[src/rtl/checksum_pipeline.sv]
`default_nettype none
// ============================================================================
// Module      : checksum_pipeline
// Description : Two-stage valid/ready pipeline that computes a CSUM_W-bit
//               checksum over DATA_W data bits (XOR fold or inverted
//               ones-complement fold), compares it against the received
//               checksum and forwards {data, computed checksum}.
//               Optional bad-checksum counter: define CHECKSUM_ERR_CNT_EN.
// Revision    : 1.0 - initial release
// ============================================================================
module checksum_pipeline #(
   parameter int DATA_W = 56,
   parameter int CSUM_W = 8,
   parameter int MODE   = 0
) (
   input  logic                     clk,
   input  logic                     rst,
   input  logic                     in_valid,
   output logic                     in_ready,
   input  logic [DATA_W+CSUM_W-1:0] in_flit,
   output logic                     out_valid,
   input  logic                     out_ready,
   output logic [DATA_W+CSUM_W-1:0] out_flit,
   output logic                     out_csum_ok
`ifdef CHECKSUM_ERR_CNT_EN
   ,
   input  logic                     err_clr,
   output logic [15:0]              err_count
`endif
);

   localparam int c_num_chunks = DATA_W / CSUM_W;

   logic [DATA_W-1:0] w_data;
   logic [CSUM_W-1:0] w_rx_csum;
   logic [CSUM_W-1:0] w_csum;
   logic              w_s1_load_en;
   logic              w_s2_load_en;

   logic              r_s1_valid;
   logic [DATA_W-1:0] r_s1_data;
   logic [CSUM_W-1:0] r_s1_rx_csum;
   logic [CSUM_W-1:0] r_s1_csum;
   logic              r_s2_valid;
   logic [DATA_W+CSUM_W-1:0] r_s2_flit;
   logic              r_s2_ok;

   assign w_data    = in_flit[DATA_W+CSUM_W-1:CSUM_W];
   assign w_rx_csum = in_flit[CSUM_W-1:0];

   generate
      if (MODE == 0) begin : g_xor_fold
         // XOR of every CSUM_W-bit chunk of the data
         always_comb begin
            w_csum = '0;
            for (int i = 0; i < c_num_chunks; i++) begin
               w_csum = w_csum ^ w_data[i*CSUM_W +: CSUM_W];
            end
         end
      end else begin : g_ones_fold
         // Wide enough to hold the raw sum of all chunks without overflow
         localparam int c_sum_w = CSUM_W + $clog2(c_num_chunks) + 1;
         logic [c_sum_w-1:0] w_sum;
         // Raw sum, then end-around carry folds until no carry remains, then invert
         always_comb begin
            w_sum = '0;
            for (int i = 0; i < c_num_chunks; i++) begin
               w_sum = w_sum + c_sum_w'(w_data[i*CSUM_W +: CSUM_W]);
            end
            // Each fold strictly shrinks the value; c_sum_w folds always suffice
            for (int k = 0; k < c_sum_w; k++) begin
               w_sum = c_sum_w'(w_sum[CSUM_W-1:0]) + (w_sum >> CSUM_W);
            end
            w_csum = ~w_sum[CSUM_W-1:0];
         end
      end
   endgenerate

   // Stage 2 frees up when empty or draining; stage 1 when empty or it can advance
   assign w_s2_load_en = !r_s2_valid || out_ready;
   assign w_s1_load_en = !r_s1_valid || w_s2_load_en;
   assign in_ready     = w_s1_load_en;

   // Stage 1: capture data, received checksum and computed checksum
   always_ff @(posedge clk or posedge rst) begin
      if (rst) begin
         r_s1_valid   <= 1'b0;
         r_s1_data    <= '0;
         r_s1_rx_csum <= '0;
         r_s1_csum    <= '0;
      end else if (w_s1_load_en) begin
         r_s1_valid <= in_valid;
         if (in_valid) begin
            r_s1_data    <= w_data;
            r_s1_rx_csum <= w_rx_csum;
            r_s1_csum    <= w_csum;
         end
      end
   end

   // Stage 2: output flit and checksum comparison, held while stalled
   always_ff @(posedge clk or posedge rst) begin
      if (rst) begin
         r_s2_valid <= 1'b0;
         r_s2_flit  <= '0;
         r_s2_ok    <= 1'b0;
      end else if (w_s2_load_en) begin
         r_s2_valid <= r_s1_valid;
         if (r_s1_valid) begin
            r_s2_flit <= {r_s1_data, r_s1_csum};
            r_s2_ok   <= (r_s1_rx_csum == r_s1_csum);
         end
      end
   end

   assign out_valid   = r_s2_valid;
   assign out_flit    = r_s2_flit;
   assign out_csum_ok = r_s2_ok;

`ifdef CHECKSUM_ERR_CNT_EN
   logic [15:0] r_err_count;

   // Saturating count of bad flits leaving the block; clear wins over increment
   always_ff @(posedge clk or posedge rst) begin
      if (rst) begin
         r_err_count <= '0;
      end else if (err_clr) begin
         r_err_count <= '0;
      end else if (r_s2_valid && out_ready && !r_s2_ok && (r_err_count != 16'hFFFF)) begin
         r_err_count <= r_err_count + 16'd1;
      end
   end

   assign err_count = r_err_count;
`endif

endmodule
`default_nettype wire

[config.mk]
export PLATFORM = ihp-sg13g2
export DESIGN_NAME = checksum_pipeline
export DESIGN_NICKNAME = d
export VERILOG_FILES = /design/src/rtl/checksum_pipeline.sv
export SDC_FILE = /design/constraint.sdc
export NUM_CORES = 1
export LEC_CHECK = 0
export BUFFER_PORTS_ARGS = -buffer_cell sg13g2_buf_4
export CAP_MARGIN = 20
export CELL_PAD_IN_SITES_DETAIL_PLACEMENT = 1
export CELL_PAD_IN_SITES_GLOBAL_PLACEMENT = 1
export CORE_MARGIN = 18
export CORE_UTILIZATION = 30
export DETAILED_ROUTE_END_ITERATION = 12
export GPL_ROUTABILITY_DRIVEN = 0
export PLACE_DENSITY_LB_ADDON = 0.1
export SLEW_MARGIN = 10
export SYNTH_ARGS = -nofsm -noshare
export SYNTH_HDL_FRONTEND = slang
export SYNTH_SLANG_ARGS = --single-unit
[constraint.sdc]
create_clock -name clk -period 4.15 [get_ports clk]
set_input_delay 0.83 -clock clk [delete_from_list [all_inputs] [get_ports clk]]
set_output_delay 0.83 -clock clk [all_outputs]
set_load 0.005 [all_outputs]
[ihp-sg13g2_excerpts/config.mk]
# From ihp-sg13g2/config.mk (excerpt)
# A value set with ?= is a default, which the design's own settings replace.
export DONT_USE_CELLS += \
sg13g2_lgcp_1 \
sg13g2_sighold \
sg13g2_slgcp_1 \
sg13g2_dfrbp_2
export IO_PLACER_V ?= Metal2
export IO_PLACER_H ?= Metal3
export MIN_ROUTING_LAYER    ?= Metal2
export MAX_ROUTING_LAYER    ?= Metal5
[ihp-sg13g2_excerpts/tech.lef]
# From ihp-sg13g2/lef/sg13g2_tech.lef (excerpt)
LAYER Metal2
  TYPE ROUTING ;
  DIRECTION VERTICAL ;
  PITCH 0.48 ;
  WIDTH 0.20 ;
END Metal2
LAYER Metal3
  TYPE ROUTING ;
  DIRECTION HORIZONTAL ;
  PITCH 0.42 ;
  WIDTH 0.20 ;
END Metal3
LAYER Metal4
  TYPE ROUTING ;
  DIRECTION VERTICAL ;
  PITCH 0.48 ;
  WIDTH 0.20 ;
END Metal4
LAYER Metal5
  TYPE ROUTING ;
  DIRECTION HORIZONTAL ;
  PITCH 0.42 ;
  WIDTH 0.20 ;
END Metal5
# From ihp-sg13g2/lef/sg13g2_stdcell.lef (excerpt)
SITE CoreSite
  CLASS CORE ;
  SIZE 0.48 BY 3.78 ;
END CoreSite
[ihp-sg13g2_excerpts/setRC.tcl]
# From ihp-sg13g2/setRC.tcl (excerpt)
# kohm/um and pF/um, for estimates until the routed wires are extracted.
set_layer_rc -layer Metal2 -resistance 2.53519E-03 -capacitance 1.69121E-04
set_layer_rc -layer Metal3 -resistance 1.54329E-03 -capacitance 1.82832E-04
set_layer_rc -layer Metal4 -resistance 6.31424E-04 -capacitance 1.66454E-04
set_layer_rc -layer Metal5 -resistance 6.84051E-04 -capacitance 8.57431E-05
set_wire_rc -signal -resistance 2.07259E-03 -capacitance 1.73072E-04
set_wire_rc -clock -resistance 2.48603E-03 -capacitance 1.44812E-04
[ihp-sg13g2_excerpts/cells.lib]
/* An excerpt, not the whole library; the values are those that the flow read. Cells: for some kinds
   of gate, the type with the most total area after synthesis (run 1). Some cells of the worst setup
   path after synthesis (run 1) are included. Delay tables are given for some arcs of that path. The
   other tables are samples, cut to their first index points. Everything else is left out. */
/* ihp-sg13g2/lib/sg13g2_stdcell_typ_1p20V_25C.lib */
library (sg13g2_stdcell_typ_1p20V_25C) {
  delay_model : table_lookup;
  capacitive_load_unit (1,pf);
  leakage_power_unit : "1pW";
  time_unit : "1ns";
  voltage_unit : "1V";
  nom_temperature : 25;
  nom_voltage : 1.2;
  operating_conditions (sg13g2_stdcell_typ_1p20V_25C) {
    process : 1;
    temperature : 25;
    voltage : 1.2;
  }
  lu_table_template (TIMING_DELAY_7x7ds1) {
    variable_1 : input_net_transition;
    variable_2 : total_output_net_capacitance;
  }
  power_lut_template (passive_POWER_7x1ds1) {
    variable_1 : input_transition_time;
  }
  cell (sg13g2_dfrbpq_1) {
    area : 48.9888;
    cell_leakage_power : 510.516;
    pin (Q) {
      direction : "output";
      function : "IQ";
      max_capacitance : 0.3;
    }
    pin (CLK) {
      direction : "input";
      capacitance : 0.00276968;
      rise_capacitance : 0.00296935;
      fall_capacitance : 0.00253673;
      internal_power () {
        rise_power (passive_POWER_7x1ds1) {
          index_1 ("0.0186, 0.0966, 0.174");
          values ( \
            "0.0110468, 0.0106605, 0.0106869" \
          );
        }
      }
    }
    pin (D) {
      direction : "input";
      capacitance : 0.00141962;
      rise_capacitance : 0.00140953;
      fall_capacitance : 0.00142972;
    }
    pin (RESET_B) {
      direction : "input";
      capacitance : 0.00508666;
      rise_capacitance : 0.00509659;
      fall_capacitance : 0.00507838;
    }
    ff (IQ,IQN) {
      clear : "RESET_B'";
      clocked_on : "CLK";
      next_state : "D";
    }
  }
  cell (sg13g2_mux2_1) {
    area : 18.144;
    cell_leakage_power : 246.339;
    pin (X) {
      direction : "output";
      function : "(!S*A0)+(S*A1)";
      max_capacitance : 0.3;
    }
    pin (A0) {
      direction : "input";
      capacitance : 0.00278055;
      rise_capacitance : 0.00282301;
      fall_capacitance : 0.00273808;
    }
    pin (A1) {
      direction : "input";
      capacitance : 0.00288461;
      rise_capacitance : 0.0029269;
      fall_capacitance : 0.00284232;
    }
    pin (S) {
      direction : "input";
      capacitance : 0.00505031;
      rise_capacitance : 0.00509659;
      fall_capacitance : 0.00500403;
    }
  }
  cell (sg13g2_nand3b_1) {
    area : 12.7008;
    pin (Y) {
      direction : "output";
      function : "!(!A_N*B*C)";
      max_capacitance : 0.3;
      timing () {
        related_pin : "A_N";
        timing_sense : positive_unate;
        timing_type : combinational;
        cell_fall (TIMING_DELAY_7x7ds1) {
          index_1 ("0.0186, 0.0966, 0.174, 0.3294, 0.6408, 1.263, 2.5074");
          index_2 ("0.001, 0.0234, 0.039, 0.0648, 0.108, 0.18, 0.3");
          values ( \
            "0.0761481, 0.214057, 0.307378, 0.461502, 0.71923, 1.14883, 1.86472", \
            "0.107709, 0.245637, 0.339225, 0.493611, 0.751407, 1.18122, 1.89755", \
            "0.127132, 0.265134, 0.35891, 0.513288, 0.772956, 1.2013, 1.91731", \
            "0.155041, 0.292877, 0.386609, 0.541097, 0.799201, 1.22905, 1.94541", \
            "0.192686, 0.330485, 0.424028, 0.578499, 0.836764, 1.26663, 1.98261", \
            "0.239366, 0.381156, 0.473999, 0.627672, 0.88559, 1.31557, 2.03175", \
            "0.293573, 0.447047, 0.540555, 0.693723, 0.950757, 1.38022, 2.09688" \
          );
        }
      }
    }
    pin (A_N) {
      direction : "input";
      capacitance : 0.00222256;
      rise_capacitance : 0.00225252;
      fall_capacitance : 0.00219259;
    }
    pin (B) {
      direction : "input";
      capacitance : 0.00297309;
      rise_capacitance : 0.00307879;
      fall_capacitance : 0.00286738;
    }
    pin (C) {
      direction : "input";
      capacitance : 0.00298984;
      rise_capacitance : 0.00311115;
      fall_capacitance : 0.00286853;
    }
  }
  cell (sg13g2_xnor2_1) {
    area : 14.5152;
    cell_leakage_power : 194.767;
    pin (Y) {
      direction : "output";
      function : "!(A^B)";
      max_capacitance : 0.3;
    }
    pin (A) {
      direction : "input";
      capacitance : 0.00562179;
      rise_capacitance : 0.00565498;
      fall_capacitance : 0.0055886;
    }
    pin (B) {
      direction : "input";
      capacitance : 0.00508831;
      rise_capacitance : 0.00510961;
      fall_capacitance : 0.00506701;
    }
  }
}
Word-level counts from Yosys, hierarchy flattened --
Index checks and enable logic that the tools add are counted.
Word-level totals: RAM bits 0, register bits 139, output and inout port bits 67, memory bits (read-only) 0, bits of input ports 68, memories kept 0, latch bits 0
Operators by class: eq/ne operators 1, shifts and indexed selects 0, multiply operators 0, bitwise gates (word level) 6, divide/modulo/power cells 0, $lt $le $gt $ge 0, reduce and logical (&&, ||, !) cells 6, add/subtract/negate cells 0, multiplexer cells 0
Operator list (number):
- $xor 8x8->8 | 6
- $eq 8x8->1 | 1
- $reduce_and 2->1 | 2
- $logic_not 1->1 | 2
- $logic_or 1x1->1 | 2

Depth between registers and ports, before layout --
Gate-level depths: netlist (run 1).
depth in word-level cells 6, mapped depth 6, gate-level depth less buffers 4

Worst setup path after synthesis (run 1) --
OpenSTA, ideal clock, no wires.
path kind in2out, from input port out_ready, to output port in_ready, required time 3.320 ns, arrival 0.975 ns, path slack 2.345 ns, cell stages on the path 1, buffers on the path 0, cells stage by stage nand3b_1
On the way: word-level cells in the longest chain between the ends 2
Ends and longest elaborated chain:
- start, declared | line 22 | input logic out_ready,
- $logic_or 1x1->1 | line 80 | assign w_s2_load_en = !r_s2_valid || out_ready;
- $logic_or 1x1->1 | line 81 | assign w_s1_load_en = !r_s1_valid || w_s2_load_en;
- end, declared | line 19 | output logic in_ready,
No other way between the ends.

Worst setup path in the final report (run 1) --
from input port out_ready, to register r_s1_csum[2]
On the way: word-level cells in the longest chain between the ends 3
Ends and longest elaborated chain:
- $logic_or 1x1->1 | line 80
- $logic_or 1x1->1 | line 81
- $reduce_and 2->1 (no line)
- end signal, assigned | line 96 | r_s1_csum <= w_csum;
- end, declared | line 43 | logic [CSUM_W-1:0] r_s1_csum;
No other way between the ends. A chain may end at the register's enable or synchronous reset.

The excerpt's cells in the synthesized netlist (run 1) --
Cells by type:
- dfrbpq_1 | number 139, area of all instances 6809.4 µm²
- mux2_1 | number 128, area of all instances 2322.4 µm²
- xnor2_1 | number 48, area of all instances 696.7 µm²
- nand3b_1 | number 1, area of all instances 12.7 µm²
- other types (12) | number 50, area of all instances 867.3 µm²
- all cells | number 366, area of all instances 10708.6 µm²

Cell delays on the worst setup path before layout (run 1) --
OpenSTA, ideal clock, no wires.
Start of the path: path kind in2out, input arrival 0.8300 ns
Arc by arc:
- nand3b_1 | timing arc A_N to Y, edges fall to fall, slew at the input 0.0000 ns, fanout 3, output load 0.0134 pF, arc delay 0.1448 ns, output arrival 0.9748 ns
End of the path: arrival 0.9748 ns, required time 3.3200 ns, path slack 2.3452 ns

==> metrics.txt, run 1 <==
status finished, violations left; failing checks fanout limit; layout overhead on the synthesized area 30.7%; Slew Limit Fails 0; maximum fanout along the worst path 8; initial antenna violation count 0; Avg Synthesized Cell Area 29.3 um2; DP HPWL 17,100 um; Min-Delay Path Depth 2; Slew @ Worst Pin 0.256 ns; WL Metal4 68 um; TritonCTS Buffers 49; Critical R2R Capture r_s1_csum[2]$_DFFE_PP0P_; WP depth 10; CP delay by family, top buffers and inverters; Well-Tap Cells 0; endpoint class of the critical path flip-flop; cell area after synthesis 0.0107 mm2; DRC violation count after routing 0; crit path cell chain buf_4, nand3b_1, nand2_2, buf_1, buf_1, buf_1, buf_1, buf_1, nand2_1, o21ai_1; final cell count without fillers 586; DRT iter0 DRCs 81; Max clock buf depth 3; placed insts 526; Crit path top cell by count buf_1; pwr/cell area 320 mW/mm2; Mapped Cells 366; final instance area 0.0140 mm2; ANT nets after route 0; CTS Root Cell buf_8; syn nets 434; Tmin final 2.07 ns; R2R Path Start r_s1_valid$_DFFE_PP0P_; cts hold-fix bufs 0; post-CTS setup buffer count 0; TritonCTS clock tree built; die span in y 225 um; Peak VDD IR 5860 uV; final core occ 0.401; Metal3 wire len 10,400 um; highest-count cells in the layout ignoring fill and taps dfrbpq_1 (139), buf_4 (134), mux2_1 (128); IO Count 135; n_diodes 0; Final period util 0.499; total grt overflow 0; worst reg-to-reg path cell count 9; H-tree lvl count 5; Core Region 0.0349 mm2; Worst-Skew Late Latency 0.37 ns; Metal2 Wirelength 11,300 um; largest net degree at the start of global routing 17; flops & latches, synth 139; Slowest Stage Delay on Critical Path 0.22 ns; DIE AREA 0.0506 mm2; endpoints failing setup 0; vias in the first global route 4,155; Setup crit start kind primary input; WS Path Type primary input to flip-flop; Detailed Route WL 21,800 um; Clk pin slew, worst setup/hold paths 0.03 ns; Filler Cell Count 2,195; first-pass GRT wire length 32,400 um; post-DR wirelength/cell 37.2 um; GRT Total Usage 0.0587; hold path endpoint r_s1_csum[5]$_DFFE_PP0P_; site row count 49; Final Hold Vio Count 0; share of post-route cells with drive strength above 1 0.316; clk_skew 0.0121 ns; CP required 4.39 ns; RSZ-0062 raised after global routing no; CP Buf/Inv Count 6; hold_sp r_s1_csum[5]$_DFFE_PP0P_; P_leak 1400 nW; Setup TNS Final 0 ns; Synth cell types 16; Die X 225 um; Min-Delay Path Class flip-flop to flip-flop; port bufs 134; max-fanout violation count 1; # nets final 645; Max Freq 0.483 GHz; max-cap check violation count 0; PostCTS Resize Cnt 0; most common cell after layout, fill and taps aside dfrbpq_1; Starting Density 0.306; clock sinks 139; register area share after synthesis 0.636; setup slack, reg-to-reg 2.40 ns; Design Power 4.48 mW; drt pass-1 iters 3; Ys Warns 1; Vias 3,407; Max-slew headroom 0.898; crit path DAT 2.31 ns; slowest cell on the critical path buf_1; vias per cell 5.81; dpl cell area 0.0124 mm2
stage by stage:
step	setup slack, ns	hold WS (ns)
after floorplan	0.740	0.279
after global placement	1.76	0.298
after detailed placement	1.65	0.306
after CTS	2.05	0.306
after global routing	1.91	0.284
final	2.08	0.308
final cells by class:
class	instances	area (um2)	area share
Clock buffer	49	1500	0.107
Clock inverter	11	59.9	0.00428
Inverter	1	5.44	0.000389
Multi-Input combinational cell	210	3370	0.241
Sequential cell	139	6810	0.486
Timing Repair Buffer	176	2250	0.161
Yosys cell counts:
cell type  instances  area [um2]
mux2_1           128        2320
nand2_2            2        21.8
nand3b_1           1        12.7
dfrbpq_1         139        6810
buf_8              6         142
xor2_1             8         116
o21ai_1            8        72.6
a21o_1             1        12.7
buf_2              2        18.1
nand4_1            2        21.8
nand2b_1           3        27.2
inv_1              1        5.44
xnor2_1           48         697
nor3_1             1        9.07
buf_16             8         363
nand2_1            8        58.1
flip-flops by register name (all words and copies together) (netlist names):
| signal | count |
|---|---|
| r_s1_rx_csum | 8 |
| out_flit | 64 |
| r_s1_valid | 1 |
| out_csum_ok | 1 |
| r_s1_data | 56 |
| r_s1_csum | 8 |
| out_valid | 1 |
report_power, final:
group	total, mW	switching [mW]	internal (mW)
registers	2.28	0.119	2.16
clock network	1.63	0.484	1.15
logic	0.569	0.186	0.383
total	4.48	0.789	3.69
cell families after synthesis:
group | Yosys count | synth area share
DFF | 139 | 0.636
and+or+nand+nor | 17 | 0.0141
muxes | 128 | 0.217
buffers and inverters | 17 | 0.0493
xor gates and xnor gates | 56 | 0.0759
AOI/OAI and AO/OA | 9 | 0.00796
per-layer routing:
metal   global-route usage  share of wire  vias up
Metal1                   -              -     1816
Metal2               0.136           0.52     1585
Metal3               0.102           0.48        6
Metal4            0.000779         0.0031        0
Metal5                   0              0        -
worst reg2reg max path, stage by stage (launching register included):
cell      delay [ns]
dfrbpq_1        0.20
nand3b_1        0.17
nand2_2         0.10
buf_1           0.19
buf_1           0.21
buf_1           0.17
buf_1           0.22
buf_1           0.21
nand2_1         0.10
o21ai_1         0.05
worst max-delay path by stage:
stage / endpoint / from
after global routing: r_s1_csum[2]$_DFFE_PP0P_ / out_ready
after detailed placement: r_s1_csum[2]$_DFFE_PP0P_ / out_ready
after CTS: r_s1_csum[2]$_DFFE_PP0P_ / out_ready
final: r_s1_csum[2]$_DFFE_PP0P_ / out_ready
after global placement: r_s1_csum[0]$_DFFE_PP0P_ / out_ready
after floorplan: out_csum_ok$_DFFE_PP0P_ / rst
Power figures use the tool's default switching activity.
==> run 2: changes to the inputs <==
clock period = 2.15 ns   (was 4.15 ns; I/O delays follow)
==> run 2 against run 1 <==
The run still ends with fanout limit unresolved. Clock skew decreased by 0.0074 ns. Sequential power rose by 93%. Cell area rose by 0.84%. Die area did not move. Critical path depth decreased by 8. Routed wire length is 0.75% higher. Via count is 1.8% higher. Worst setup slack worse by 1.2 ns. Non-clock buffer count rose by 13. Sequential share of layout area shrank 0.41 points. Power increased by 93%. Combinational power grew 95%.
==> metrics.txt, run 2 (synthesis gave the netlist of run 1 again) <==
# nets final 658; DP HPWL 17,500 um; CP required 1.72 ns; WL Metal4 43 um; PostCTS Resize Cnt 0; worst reg-to-reg path cell count 5; area used by multi-input combinational logic 0.00337 mm2; final core occ 0.404; Max clock buf depth 3; largest net degree at the start of global routing 17; max reg flops 64; max-fanout violation count 1; vias in the first global route 4,252; n_diodes 0; clk_skew 0.00475 ns; max-cap check violation count 0; post-CTS setup buffer count 0; highest-count cells in the layout ignoring fill and taps dfrbpq_1 (139), buf_4 (136), mux2_1 (128); WS Path Type flip-flop to primary output; maximum fanout along the worst path 3; Starting Density 0.306; Min-Delay Path Class primary input to flip-flop; pwr/cell area 613 mW/mm2; Die X 225 um; sequential cell area 0.00681 mm2; status finished, violations left; site row count 49; first-pass GRT wire length 32,700 um; GRT Total Usage 0.0592; most common cell after layout, fill and taps aside dfrbpq_1; port bufs 134; share of post-route cells with drive strength above 1 0.321; endpoints failing setup 0; ANT nets after route 0; Vias 3,468; Core Region 0.0349 mm2; H-tree lvl count 5; Metal2 Wirelength 11,400 um; Min-Delay Path Depth 2; clock sinks 139; crit path DAT 0.88 ns; IO Count 135; P_leak 1390 nW; Max-slew headroom 0.893; Setup crit start kind flip-flop; cts hold-fix bufs 0; Setup TNS Final 0 ns; Final Hold Vio Count 0; Worst-Skew Late Latency 0.37 ns; TritonCTS clock tree built; Detailed Route WL 22,000 um; RSZ-0062 raised after global routing no; Max Freq 0.765 GHz; layout overhead on the synthesized area 31.8%; die span in y 225 um; Peak VDD IR 6420 uV; Clk pin slew, worst setup/hold paths 0.03 ns; TritonCTS Buffers 49; vias per cell 5.79; top sig layer Metal4; Final period util 0.608; CTS Root Cell buf_8; DRT iter0 DRCs 67; Slew Limit Fails 0; Well-Tap Cells 0; Tmin final 1.31 ns; endpoint class of the critical path primary output; DRC violation count after routing 0; post-DR wirelength/cell 36.7 um; initial antenna violation count 0; Filler Cell Count 2,196; failing checks fanout limit; Slew @ Worst Pin 0.269 ns; drt pass-1 iters 4; Metal3 wire len 10,500 um; DIE AREA 0.0506 mm2; total grt overflow 0
==> run 2: layout make-up <==
cell class / count / share of cell area
multi-input cells: 210 / 0.239
flip-flops and latches: 139 / 0.482
repair buffers: 189 / 0.168
clock buffers: 49 / 0.107
inverters: 1 / 0.000514
clock inverters: 11 / 0.00424
==> run 2: critical path: stages (launching register included) <==
cell      delay, ns
dfrbpq_1       0.21
nand3b_1       0.18
buf_4          0.12
==> run 2: per-stage QoR <==
| stage | power [mW] | area, um2 | setup WS [ns] | instances | hold slack [ns] |
|---|---|---|---|---|---|
| floorplan | 4.93 | 10700 | 0.300 | 366 | 0.279 |
| global placement | 5.56 | 12600 | 0.655 | 539 | 0.298 |
| detailed placement | 5.58 | 12600 | 0.604 | 539 | 0.305 |
| CTS | 8.76 | 14100 | 0.824 | 599 | 0.208 |
| global route | 9.00 | 14100 | 0.738 | 599 | 0.214 |
| finish | 8.66 | 14100 | 0.843 | 599 | 0.235 |
==> run 2: worst paths after layout <==
path                                         start                         to  slack [ns]
max in group asynchronous                      rst   r_s1_data[8]$_DFFE_PP0P_        1.17
min in group asynchronous                      rst   r_s1_data[9]$_DFFE_PP0P_        0.30
setup reg to reg            r_s1_valid$_DFFE_PP0P_  r_s1_data[13]$_DFFE_PP0P_        0.89
hold / removal                            in_valid     r_s1_valid$_DFFE_PP0P_        0.24
setup / recovery            r_s1_valid$_DFFE_PP0P_                   in_ready        0.84
hold reg to reg            out_csum_ok$_DFFE_PP0P_    out_csum_ok$_DFFE_PP0P_        0.31
==> run 2: routing by layer <==
| metal | track usage | up-vias |
|---|---|---|
| Metal1 | - | 1842 |
| Metal2 | 0.137 | 1618 |
| Metal3 | 0.103 | 8 |
| Metal4 | 0 | 0 |
| Metal5 | 0 | - |
==> run 2: report_power, final <==
part	internal, mW	total (mW)	switching (mW)
logic	0.747	1.11	0.361
clock network	2.22	3.15	0.931
registers	4.17	4.40	0.227
total	7.14	8.66	1.52
